$ cat src/rtl/accel_pwr_seq.sv
// Accelerator socket power sequencer: ordered clock/iso/retain/power steps.
// Optional rail-good wait and timeout error: define ACCEL_PWR_PGOOD_EN.
module accel_pwr_seq #(
  parameter int PWR_UP_CYC    = 8,
  parameter int ISO_CYC       = 2,
  parameter int PWR_DN_CYC    = 4,
  parameter int PGOOD_TIMEOUT = 64
) (
  input  logic       clk,
  input  logic       rst_n,
  input  logic       pwr_req_i,
  input  logic       retain_req_i,
`ifdef ACCEL_PWR_PGOOD_EN
  input  logic       pwr_good_i,
  output logic       pwr_err_o,
`endif
  output logic       power_en_o,
  output logic       isolate_o,
  output logic       retain_o,
  output logic       clk_en_o,
  output logic       pwr_ack_o,
  output logic       busy_o,
  output logic [2:0] state_o
);

  localparam int UP_C = (PWR_UP_CYC < 1) ? 1 : PWR_UP_CYC;
  localparam int IS_C = (ISO_CYC < 1) ? 1 : ISO_CYC;
  localparam int DN_C = (PWR_DN_CYC < 1) ? 1 : PWR_DN_CYC;
  localparam int TO_C = (PGOOD_TIMEOUT < 1) ? 1 : PGOOD_TIMEOUT;
  localparam int M1   = (UP_C > IS_C) ? UP_C : IS_C;
  localparam int M2   = (M1 > DN_C) ? M1 : DN_C;
  localparam int MAXV = (M2 > TO_C) ? M2 : TO_C;
  localparam int CW   = $clog2(MAXV) + 1;

  localparam logic [CW-1:0] UP_T = CW'(UP_C - 1);
  localparam logic [CW-1:0] IS_T = CW'(IS_C - 1);
  localparam logic [CW-1:0] DN_T = CW'(DN_C - 1);

  typedef enum logic [2:0] {
    S_OFF     = 3'd0,
    S_PU_RAMP = 3'd1,
    S_PU_REL  = 3'd2,
    S_ON      = 3'd3,
    S_PD_CLK  = 3'd4,
    S_PD_ISO  = 3'd5,
    S_PD_PWR  = 3'd6
  } st_t;

  st_t           st_q, st_d;
  logic [CW-1:0] cnt_q;
  logic          lat_q, lat_d;
  logic          pe_d, iso_d, ret_d, ce_d, ack_d, busy_d;

`ifdef ACCEL_PWR_PGOOD_EN
  localparam logic [CW-1:0] TO_T = CW'(TO_C - 1);
  logic err_q, err_d;
  logic seen_q, seen_d;
`endif

  always_comb begin
    st_d  = st_q;
    lat_d = lat_q;
`ifdef ACCEL_PWR_PGOOD_EN
    err_d  = err_q;
    seen_d = seen_q;
`endif
    case (st_q)
      S_OFF: begin
`ifdef ACCEL_PWR_PGOOD_EN
        // after a failed ramp, require one low sample before retrying
        if (err_q && !pwr_req_i)
          seen_d = 1'b1;
        if (pwr_req_i && (!err_q || seen_q)) begin
          st_d   = S_PU_RAMP;
          err_d  = 1'b0;
          seen_d = 1'b0;
        end
`else
        if (pwr_req_i)
          st_d = S_PU_RAMP;
`endif
      end
      S_PU_RAMP: begin
`ifdef ACCEL_PWR_PGOOD_EN
        if (cnt_q >= UP_T && pwr_good_i) begin
          st_d  = S_PU_REL;
          lat_d = 1'b0;
        end else if (cnt_q >= TO_T) begin
          st_d  = S_PD_PWR;
          err_d = 1'b1;
          lat_d = 1'b0;
        end
`else
        if (cnt_q == UP_T) begin
          st_d  = S_PU_REL;
          lat_d = 1'b0;
        end
`endif
      end
      S_PU_REL:
        if (cnt_q == IS_T)
          st_d = S_ON;
      S_ON:
        if (!pwr_req_i) begin
          st_d  = S_PD_CLK;
          lat_d = retain_req_i;
        end
      S_PD_CLK:
        if (cnt_q == IS_T)
          st_d = S_PD_ISO;
      S_PD_ISO:
        if (cnt_q == IS_T)
          st_d = S_PD_PWR;
      S_PD_PWR:
        if (cnt_q == DN_T)
          st_d = S_OFF;
      default:
        st_d = S_OFF;
    endcase
  end

  // outputs decoded from the next state so they register with it
  always_comb begin
    pe_d   = 1'b0;
    iso_d  = 1'b1;
    ret_d  = lat_d;
    ce_d   = 1'b0;
    ack_d  = 1'b0;
    busy_d = 1'b1;
    unique case (st_d)
      S_OFF:     busy_d = 1'b0;
      S_PU_RAMP: pe_d = 1'b1;
      S_PU_REL: begin
        pe_d  = 1'b1;
        iso_d = 1'b0;
        ret_d = 1'b0;
      end
      S_ON: begin
        pe_d   = 1'b1;
        iso_d  = 1'b0;
        ret_d  = 1'b0;
        ce_d   = 1'b1;
        ack_d  = 1'b1;
        busy_d = 1'b0;
      end
      S_PD_CLK: begin
        pe_d  = 1'b1;
        iso_d = 1'b0;
        ret_d = 1'b0;
      end
      S_PD_ISO:  pe_d = 1'b1;
      S_PD_PWR:  pe_d = 1'b0;
      default:   busy_d = 1'b0;
    endcase
  end

  always_ff @(posedge clk or negedge rst_n) begin
    if (!rst_n) begin
      st_q       <= S_OFF;
      cnt_q      <= '0;
      lat_q      <= 1'b0;
      power_en_o <= 1'b0;
      isolate_o  <= 1'b1;
      retain_o   <= 1'b0;
      clk_en_o   <= 1'b0;
      pwr_ack_o  <= 1'b0;
      busy_o     <= 1'b0;
    end else begin
      st_q       <= st_d;
      lat_q      <= lat_d;
      power_en_o <= pe_d;
      isolate_o  <= iso_d;
      retain_o   <= ret_d;
      clk_en_o   <= ce_d;
      pwr_ack_o  <= ack_d;
      busy_o     <= busy_d;
      if (st_d != st_q)
        cnt_q <= '0;
      else if (cnt_q != '1)
        cnt_q <= cnt_q + 1'b1;
    end
  end

`ifdef ACCEL_PWR_PGOOD_EN
  always_ff @(posedge clk or negedge rst_n) begin
    if (!rst_n) begin
      err_q     <= 1'b0;
      seen_q    <= 1'b0;
      pwr_err_o <= 1'b0;
    end else begin
      err_q     <= err_d;
      seen_q    <= seen_d;
      pwr_err_o <= err_d;
    end
  end
`endif

  assign state_o = st_q;

endmodule

$ cat config.mk
export PLATFORM = asap7
export DESIGN_NAME = accel_pwr_seq
export DESIGN_NICKNAME = d
export VERILOG_FILES = /design/src/rtl/accel_pwr_seq.sv
export SDC_FILE = /design/constraint.sdc
export NUM_CORES = 1
export LEC_CHECK = 0
export ABC_AREA = 0
export BUFFER_PORTS_ARGS = -buffer_cell BUFx2_ASAP7_75t_R
export CORE_MARGIN = 1
export CORE_UTILIZATION = 30
export CORNER = BC
export CTS_BUF_LIST = BUFx2_ASAP7_75t_R BUFx4_ASAP7_75t_R BUFx8_ASAP7_75t_R
export DETAILED_ROUTE_END_ITERATION = 6
export GPL_TIMING_DRIVEN = 0
export SYNTH_ARGS = -nofsm -noshare
export SYNTH_HDL_FRONTEND = slang
export SYNTH_SLANG_ARGS = --single-unit
export TNS_END_PERCENT = 30
$ cat constraint.sdc
# times in ps, capacitances in fF
create_clock -name clk -period 283 [get_ports clk]
set_input_delay 42.45 -clock clk [delete_from_list [all_inputs] [get_ports clk]]
set_output_delay 42.45 -clock clk [all_outputs]
set_load 1 [all_outputs]
## Yosys cells after proc, flatten, opt, wreduce, memory -nomap -nowiden

Index checks and enable logic that the tools add are counted.

- Bits in registers: 16
- Input port bits: 4
- Logic and storage cells: 49

- Add/subtract/negate cells: 1
- Eq/ne operators: 17
- Muxes and demuxes: 18
- Reduce and logical (&&, ||, !) cells: 5

Operators by type and width:

| kind | number |
|---|---|
| 3-bit two-way mux | 7 |
| 3-bit case mux with 7 select lines | 1 |
| 3-bit == test, second input constant | 6 |
| 7-bit two-way mux | 2 |
| 3-bit by 2-bit == test with 1-bit output, second input constant | 4 |
| 5-bit OR reduction | 2 |
| 7-bit by 1-bit adder with 7-bit output, second input constant | 1 |
| 7-bit by 1-bit == test with 1-bit output, second input constant | 1 |
| 7-bit by 2-bit == test with 1-bit output, second input constant | 1 |
| 7-bit by 3-bit == test with 1-bit output, second input constant | 1 |
| 1-bit two-way mux | 7 |
| 7-bit != test, second input constant | 1 |
| 3-bit by 1-bit == test with 1-bit output, second input constant | 2 |
| 3-bit zero test | 1 |
| 3-bit != test | 1 |
| 3-bit OR reduction | 1 |
| 1-bit case mux with 2 select lines | 1 |
| 2-bit nonzero test | 1 |

## Depth between registers and ports, before layout

Gate-level depths: netlist (run 1).

- Word-level depth: 6
- Gate-level depth with buffers: 6
- Depth with buffers taken out: 5

## Least setup slack after synthesis (run 1)

Ideal clock, no wire load.

- Kind: reg2reg
- From: register cnt_q[6]
- To: register cnt_q[4]
- Data arrival time: 185.5 ps
- Slack: 82.7 ps
- Cell stages (with the launch flop): 6
- Path buffers: 0
- Period minus slack after synthesis: 200.3 ps
- Path through: DFFASRHQNx1 -> AND5x2 -> AND5x2 -> OR2x2 -> OA211x2 -> OA211x2

- Word-level cells in the longest chain between the ends: 5
- Elaborated cells on any way between the ends: 13
- Those cells by class: eq/ne (5); mux (7); reduce/logical (1)

Ends and longest elaborated chain:

| item | line | text |
|---|---|---|
| from (decl) | 50 | `logic [CW-1:0] cnt_q;` |
| from (signal assigned) | 180 | `cnt_q <= cnt_q + 1'b1;` |
| 7-bit by 2-bit == test with 1-bit output, or another cell as far along | 115 | `if (cnt_q == DN_T)` |
| 3-bit two-way mux, on equally long branches | n/a |  |
| 3-bit case mux with 7 select lines | 67 | `case (st_q)` |
| 3-bit != test | 177 | `if (st_d != st_q)` |
| 7-bit two-way mux / 2-bit nonzero test (equally long branches) | n/a |  |

Parallel ways exist; a longest one is shown, timed or not.
A chain may end at the register's enable or synchronous reset.

## Worst setup path after layout (run 1)

Same ends and word-level chain as after synthesis.

==> flow_summary.json, run 1 <==
{
  "run_status": "completed",
  "drt_iter0_markers": 7,
  "routedWlPerCell_um": 1.364,
  "fp.dieArea_um2": 83.10,
  "maxCapViolCount": 0,
  "mostFrequentLayoutCells": "BUFx2 (16), DFFASRHQNx1 (16), TIEHIx1 (16)",
  "overflow": 0,
  "final_area_um2": 18.63,
  "path_clk_slew_ps": 22,
  "clockBufferDepth": 2,
  "dpl.cell_count": 183,
  "r2r_slack_ps": 70,
  "cts_tree": "done",
  "rsz0062_at_grt": "no",
  "synthFlopType": "DFFASRHQNx1",
  "cp-startpoint": "cnt_q[6]",
  "ys_types": 32,
  "ys_ff_latch": 16,
  "tns_ps": 0,
  "row_count": 26,
  "max_freq_mhz": 4695,
  "placed_area_um2": 18.24,
  "power.density_nw_per_um2": 29540,
  "p_leak_nw": 9.538,
  "fin_worst_skew_ps": 2.471,
  "r2r_start": "cnt_q[6]",
  "grt_pass1_vias": 999,
  "numPortBuffers": 12,
  "antennaDiodeCount": 0,
  "grt_pass1_wl_um": 424,
  "fp.coreArea_um2": 49.66,
  "grt_use_total_pct": 4.064,
  "end_kind": "flip-flop",
  "cts_setup_buffers": 0,
  "final-setup-viol-count": 0,
  "fin_cells": 187,
  "clkLatencyLatePin_ps": 33,
  "layout-drive-gt1-share_pct": 38.52,
  "grt_max_degree": 17,
  "final_antenna_net_count": 0,
  "final_nets": 140,
  "vias_per_cell": 5.455,
  "vdd_ir_drop_max_mv": 3.908,
  "period_minus_slack_ps": 213.0,
  "hp-class": "input port to async pin",
  "drt-total-wl_um": 255,
  "critical_path.max_fanout": 7,
  "cts-resized-gates": 0,
  "die_h_um": 9.116,
  "finalHoldViolations": 0,
  "syn-mean-instance-area_um2": 0.1461,
  "crit_arrival_ps": 235,
  "top_usage_layer": "M3",
  "area_growth_pct": 22.65,
  "drcViolationCount": 0,
  "holdWs_ps": 12.94,
  "clock_tree.root_cell": "BUFx2",
  "dr.pass1.iters": 2,
  "grtUsagem3_pct": 9.206,
  "ctsHoldBuffers": 0,
  "vias": 1020,
  "synthArstFlopShare_pct": 100.0,
  "yosys_warnings": 1,
  "final_core_util_pct": 37.52,
  "grt_use_m2_pct": 7.714,
  "crit_required_ps": 305,
  "relSlewSlack_pct": 83.72,
  "startpoint_type": "flip-flop",
  "final_max_slew_viol_count": 0,
  "cts.sinks": 16,
  "gp_congestion": 0.4891,
  "final.setup.worst_slack_ps": 70.00,
  "synthCells": 104,
  "period_share_pct": 75.27,
  "io_pins": 13,
  "syn_area_um2": 15.19,
  "critPathKind": "flip-flop to flip-flop",
  "power.total_mw": 0.5504,
  "cts_buffers": 3,
  "worst_slew_pin_slew_ps": 52.10,
  "cts_htree_levels": 1,
  "grt_util_m4_pct": 1.901,
  "synth-seq-area-share_pct": 39.92,
  "dp_slack_ps": 72.40,
  "initial_core_util_pct": 30.59,
  "fp.dieW_um": 9.116,
  "dp_hpwl_um": 200.7
}
==> report_power, final <==
group,leakage [nW],total [mW],switching [mW],internal (mW)
combinational,7.44,0.346,0.171,0.175
clock,0.283,0.0584,0.0282,0.0302
sequential,1.81,0.146,0.0218,0.124
==> critical path: stages, from the launching register on <==
cell and delay [ps]:
DFFASRHQNx1 59, AND5x2 39, AND5x2 35, OR2x2 18
OA211x2 27, OA211x2 22
==> registers in the layout, summed over array words and instances (netlist names) <==
signal,count
cnt_q,7
state_o,3
busy_o,1
isolate_o,1
lat_q,1
power_en_o,1
pwr_ack_o,1
retain_o,1
==> cells by family after synthesis <==
| kind of cell | count (synthesis) | synth area share [%] |
|---|---|---|
| simple gates | 41 | 29.08 |
| flops | 16 | 39.92 |
| other cells | 1 | 0.2879 |
| compound gates | 23 | 18.33 |
| xor+xnor | 3 | 3.167 |
| buf+inv | 20 | 9.213 |
==> per-layer routing <==
metal / part of all wire [%] / up-vias / wire (um)
M1: - / 402 / -
M2: 37 / 570 / 95
M6: 0 / 0 / 0
M3: 54 / 41 / 137
M7: 0 / - / 0
M4: 6.7 / 7 / 17
M5: 1.6 / 0 / 4
==> cell type report <==
cell class              instances  area [um^2]
tie cells                      16       0.6998
flip-flops and latches         16        6.065
well taps                      52        1.516
fillers                       261        31.03
multi-input cells              67        7.684
repair buffers                 12       0.8748
inverters                      13       0.5978
plain buffers                   7       0.8019
clock buffers                   4       0.3937
==> synthesized netlist by cell type, types with 2 or more instances <==
cell type	number	area, um^2
OR2x2	3	0.2624
INVx2	2	0.1166
AND3x1	5	0.4374
OR5x1	2	0.2333
OA21x2	6	0.6124
AND5x2	2	0.5832
NAND2x1	7	0.6124
NOR2x1	6	0.5249
XNOR2x2	2	0.3208
OAI21x1	4	0.4666
NOR3x1	3	0.4811
AND2x2	6	0.5249
BUFx3	2	0.1750
OR3x1	2	0.1750
DFFASRHQNx1	16	6.065
OA211x2	6	0.6998
BUFx6f	3	0.4374
INVx1	11	0.4811
AOI211x1	3	0.5249
==> final timing paths <==
kind                                   to  cells past startpoint
worst max-delay path             cnt_q[4]                      5
worst min-delay path               busy_o                      1
worst max register to register   cnt_q[4]                      5
worst min register to register      lat_q                      2
max in group asynchronous       isolate_o                      1
min in group clk                    lat_q                      2
(Power assumes the default switching activity.)
==> run 2, diff against run 1 <==
==> constraint.sdc (replaced) <==
# times in ps, capacitances in fF
create_clock -name clk -period 180 [get_ports clk]
set_input_delay 27 -clock clk [delete_from_list [all_inputs] [get_ports clk]]
set_output_delay 27 -clock clk [all_outputs]
set_load 1 [all_outputs]
==> flow_summary.json, run 2 (synthesis results as in run 1) <==
{
  "run_status": "complete, but fails checks",
  "violations": "negative setup slack",
  "rsz0062_at_grt": "yes",
  "die_h_um": 9.116,
  "clkLatencyLatePin_ps": 32,
  "power.density_nw_per_um2": 45280,
  "drcViolationCount": 0,
  "final_antenna_net_count": 0,
  "crit_arrival_ps": 218,
  "max_stage_delay_ps": 54,
  "m3_length_um": 157,
  "fp.dieArea_um2": 83.10,
  "dp_slack_ps": -23.90,
  "r2r-end": "cnt_q[1]",
  "period_minus_slack_ps": 196.6,
  "power.share.sequential_pct": 25.0,
  "switching_share_pct": 39.53,
  "initial_core_util_pct": 30.59,
  "r2r_start": "cnt_q[2]",
  "final_area_um2": 19.93,
  "grt_pass1_wl_um": 447,
  "drt_iter0_markers": 35,
  "max_freq_mhz": 5087,
  "tns_ps": -147.1,
  "min_path_cells": 2,
  "dr.pass1.iters": 4,
  "dpl.cell_count": 183,
  "end_kind": "flip-flop",
  "antennaDiodeCount": 0,
  "vias_per_cell": 5.302,
  "min-delay-start": "retain_req_i",
  "reg2reg_depth": 5,
  "clock_tree.root_cell": "BUFx2",
  "wl_m2_um": 95,
  "power_switching_mw": 0.3568,
  "numPortBuffers": 12,
  "largest_register": "cnt_q",
  "cts_buffers": 3,
  "r2r_slack_ps": -17,
  "cts.sinks": 16,
  "worst_slew_pin_slew_ps": 54.24,
  "placed_area_um2": 18.24,
  "grt_max_degree": 17,
  "vias": 1055,
  "cts_htree_levels": 1,
  "cts_tree": "done",
  "grt_use_total_pct": 4.354,
  "vdd_ir_drop_max_mv": 6.711,
  "clockBufferDepth": 2,
  "finalHoldViolations": 0,
  "overflow": 0,
  "hold_end": "lat_q",
  "gp_congestion": 0.4888,
  "drt-total-wl_um": 274,
  "io_pins": 13,
  "fp.dieW_um": 9.116,
  "maxCapViolCount": 0,
  "power.internal_mw": 0.5457,
  "relSlewSlack_pct": 83.05,
  "critical_path.max_fanout": 7,
  "path_cells": "AND5x2 > AND5x2 > OR2x2 > OA211x2 > OA211x2",
  "routedWlPerCell_um": 1.377,
  "p_comb_share_pct": 64.9,
  "final_nets": 152,
  "largest_reg_flops": 7,
  "final-setup-viol-count": 12,
  "startpoint_type": "flip-flop",
  "cp_slowest_cell": "DFFASRHQNx1",
  "grt_pass1_vias": 1053,
  "m4_length_um": 18,
  "p_leak_nw": 11.11,
  "critPathKind": "flip-flop to flip-flop",
  "area_growth_pct": 31.19,
  "mostFrequentLayoutCells": "BUFx2 (17), DFFASRHQNx1 (16), TIEHIx1 (16)",
  "fin_cells": 199,
  "row_count": 26,
  "power.total_mw": 0.9026,
  "layout-drive-gt1-share_pct": 45.58,
  "clockPowerShare_pct": 10.1,
  "fin_worst_skew_ps": 2.131,
  "dp_hpwl_um": 200.3,
  "fp.coreArea_um2": 49.66,
  "crit_required_ps": 202,
  "final.setup.worst_slack_ps": -16.58,
  "path_clk_slew_ps": 21,
  "period_share_pct": 109.2,
  "final_max_slew_viol_count": 0,
  "final_common_cell": "BUFx2",
  "hp-class": "input port to flip-flop"
}
-- run 2: area by class of cell --
cell class	count	area [um^2]
plain buffers	7	0.8019
clock buffers	4	0.3937
fillers	274	29.73
inverters	13	0.5978
multi-input cells	67	7.888
flip-flops and latches	16	6.065
well taps	52	1.516
tie cells	16	0.6998
repair buffers	24	1.968
-- run 2: power groups by stage --
stage                     logic, mW  registers, mW  clock network, mW
after floorplan               0.471          0.231                  0
after global placement        0.537          0.234                  0
after detailed placement      0.543          0.235                  0
final                         0.586          0.226             0.0909
after global routing          0.610          0.228             0.0968
after CTS                     0.582          0.226             0.0933
-- run 2: worst max path at each step --
stage	startpoint	slack, ps	to	cells after the start
after floorplan	cnt_q[5]	-14	cnt_q[4]	6
after global placement	cnt_q[6]	-24	retain_o	5
after detailed placement	cnt_q[6]	-24	retain_o	5
after CTS	cnt_q[2]	-16	cnt_q[1]	5
after global routing	cnt_q[2]	-21	cnt_q[1]	5
final	cnt_q[2]	-17	cnt_q[1]	5
-- run 2: routing by layer --
layer	vias to the layer above	GRT usage [%]	part of all wire, %
M4	8	1.799	6.6
M3	42	10.16	57
M6	0	0	0
M2	579	8.170	35
M5	0	0.6982	1.1
M1	426	-	-
M7	-	0	0
-- run 2: timing repair --
action / 4_1_cts / 5_1_grt
setup endpoints to repair: 12 / 12
gates resized for setup: 2 / 1
gates cloned: 0 / 0
endpoints found under the hold margin: 15 / 0
setup buffers: 10 / 1
hold buffers: 1 / 0
pin swaps: 8 / 2
-- run 2: critical path, delay by kind of cell (launching register included) --
family          cells  cell delay [ps]
compound gates      2               48
simple gates        3               82
flops               1               54
-- run 2: stage by stage --
step / hold slack (ps) / util [%]
after global placement: 33.24 / 36.73
final: 7.821 / 40.14
after floorplan: 1.208 / -
after global routing: 6.022 / 40.14
after detailed placement: 34.28 / 36.73
after CTS: 7.088 / 39.93
==> run 3, diff against run 2 <==
--- a/config.mk
+++ b/config.mk
@@ -6,12 +6,12 @@
 export NUM_CORES = 1
 export LEC_CHECK = 0
 export ABC_AREA = 0
-export BUFFER_PORTS_ARGS = -buffer_cell BUFx2_ASAP7_75t_R
 export CORE_MARGIN = 1
 export CORE_UTILIZATION = 30
 export CORNER = BC
 export CTS_BUF_LIST = BUFx2_ASAP7_75t_R BUFx4_ASAP7_75t_R BUFx8_ASAP7_75t_R
 export DETAILED_ROUTE_END_ITERATION = 6
+export DONT_BUFFER_PORTS = 1
 export GPL_TIMING_DRIVEN = 0
 export SYNTH_ARGS = -nofsm -noshare
 export SYNTH_HDL_FRONTEND = slang
==> flow_summary.json, run 3 (synthesis results as in run 1) <==
{
  "run_status": "complete, but fails checks",
  "violations": "negative setup slack",
  "dp_slack_ps": -23.56,
  "holdWs_ps": 7.286,
  "fillers": 256,
  "p_comb_share_pct": 65.5,
  "clock_tree.root_cell": "BUFx2",
  "mostFrequentLayoutCells": "DFFASRHQNx1 (16), TIEHIx1 (16), BUFx3 (13)",
  "power.internal_mw": 0.5486,
  "m4_length_um": 18,
  "critPathKind": "flip-flop to flip-flop",
  "top_usage_layer": "M3",
  "fp.dieArea_um2": 83.10,
  "power.density_nw_per_um2": 47450,
  "max_freq_mhz": 5067,
  "area_growth_pct": 27.07,
  "layout-drive-gt1-share_pct": 43.80,
  "maxCapViolCount": 0,
  "dr.pass1.iters": 2,
  "rsz0062_at_grt": "yes",
  "die_h_um": 9.116,
  "antennaDiodeCount": 0,
  "p_leak_nw": 10.24,
  "startpoint_type": "flip-flop",
  "gp_congestion": 0.5184,
  "cts_buffers": 3,
  "final_antenna_net_count": 0,
  "initial_core_util_pct": 30.59,
  "cts_htree_levels": 1,
  "crit_required_ps": 200,
  "fp.coreArea_um2": 49.66,
  "final_max_slew_viol_count": 0,
  "period_minus_slack_ps": 197.3,
  "clockBufferDepth": 2,
  "dp_hpwl_um": 190.5,
  "clkLatencyLatePin_ps": 32,
  "drt_iter0_markers": 11,
  "cp_slowest_cell": "DFFASRHQNx1",
  "path_clk_slew_ps": 21,
  "wl_m2_um": 90,
  "cts.sinks": 16,
  "worst_slew_pin_slew_ps": 52.12,
  "grt_max_degree": 17,
  "grtUsagem3_pct": 9.762,
  "finalHoldViolations": 0,
  "crit_top_cell": "OA211x2",
  "largest_register": "cnt_q",
  "hp-class": "input port to flip-flop",
  "m3_length_um": 152,
  "drcViolationCount": 0,
  "fin_worst_skew_ps": 2.305,
  "overflow": 0,
  "vias": 1014,
  "relSlewSlack_pct": 83.71,
  "io_pins": 13,
  "cts_tree": "done",
  "path_cells": "XOR2x2 > AND5x2 > OR2x2 > OA211x2 > OA211x2",
  "power_switching_mw": 0.3673,
  "grt_util_m4_pct": 1.901,
  "max_stage_delay_ps": 56,
  "grt_use_total_pct": 4.226,
  "grt_pass1_vias": 1020,
  "drt-total-wl_um": 266,
  "power.share.sequential_pct": 24.6,
  "vias_per_cell": 5.365,
  "placed_area_um2": 17.36,
  "grt_pass1_wl_um": 442,
  "period_share_pct": 109.6,
  "switching_share_pct": 40.10,
  "final_nets": 142,
  "crit_arrival_ps": 217,
  "final.setup.worst_slack_ps": -17.34,
  "grt_use_m2_pct": 8.166,
  "fp.dieW_um": 9.116,
  "final_area_um2": 19.30,
  "final-setup-viol-count": 12,
  "row_count": 26,
  "routedWlPerCell_um": 1.407,
  "numPortBuffers": 0,
  "clockPowerShare_pct": 10.0,
  "vdd_ir_drop_max_mv": 6.674,
  "largest_reg_flops": 7,
  "critical_path.max_fanout": 7,
  "end_kind": "flip-flop"
}
-- run 3: cell types whose count changed in the layout (fill, tap and decap cells not counted) --
| cell | previous run | this run |
|---|---|---|
| BUFx2 | 17 | 7 |
| INVx2 | 2 | 4 |
| NAND3x2 | 0 | 1 |
| BUFx6f | 4 | 3 |
| NAND3x1 | 1 | 0 |
| BUFx3 | 12 | 13 |
| INVx1 | 11 | 9 |
-- run 3: worst paths after layout --
kind	from	cells after the start	endpoint	slack, ps
hold reg to reg	lat_q	2	lat_q	48
min in group asynchronous	rst_n	2	lat_q	9
max in group asynchronous	rst_n	2	isolate_o	144
hold / removal	retain_req_i	2	lat_q	7
setup / recovery	state_o[1]	5	cnt_q[4]	-17
setup reg to reg	state_o[1]	5	cnt_q[4]	-17
-- run 3: repair_timing --
| action | 4_1_cts | 5_1_grt |
|---|---|---|
| setup buffers | 10 | 2 |
| resized for setup | 3 | 3 |
| hold endpoints to repair | 17 | 0 |
| setup endpoints to repair | 12 | 12 |
| pin swaps | 12 | 11 |
| hold buffers | 3 | 0 |
| cloned | 0 | 0 |
-- run 3: metal layers --
metal	up-vias	share of wire (%)
M1	405	-
M6	0	0
M2	563	34
M4	4	6.8
M3	42	57
M7	-	0
M5	0	1.5
-- run 3: final cells by class --
class	count	area, um^2	share of cell area [%]
multi-input combinational	67	8.019	41.54
sequential	16	6.065	31.42
tap	52	1.516	7.855
timing repair buffer	15	1.327	6.873
tie	16	0.6998	3.625
buffer	6	0.6561	3.399
inverter	13	0.6269	3.248
clock buffer	4	0.3937	2.039
-- run 3: worst max-delay path, delay by kind of cell, from the launching register on --
family                    cells  cell delay [ps]
DFF                           1               56
xor gates and xnor gates      1               30
and+or+nand+nor               2               49
AOI/OAI and AO/OA             2               49
-- run 3: power by group through the flow --
stage / Clock, mW / Sequential [mW] / Combinational (mW)
CTS: 0.0915 / 0.226 / 0.576
detailed placement: 0 / 0.235 / 0.509
floorplan: 0 / 0.231 / 0.471
global placement: 0 / 0.234 / 0.506
global route: 0.0944 / 0.227 / 0.624
finish: 0.0912 / 0.225 / 0.600
-- run 3: metrics by stage --
stage / setup TNS, ps / utilization (%) / power, mW / cells
2_1_floorplan: -124.2 / - / 0.7012 / 119
3_3_place_gp: -228.4 / 34.97 / 0.7401 / 171
3_5_place_dp: -233.6 / 34.97 / 0.7431 / 171
4_1_cts: -143.9 / 38.49 / 0.8931 / 188
5_1_grt: -190.8 / 38.87 / 0.9458 / 189
6_report: -144.2 / 38.87 / 0.9159 / 189
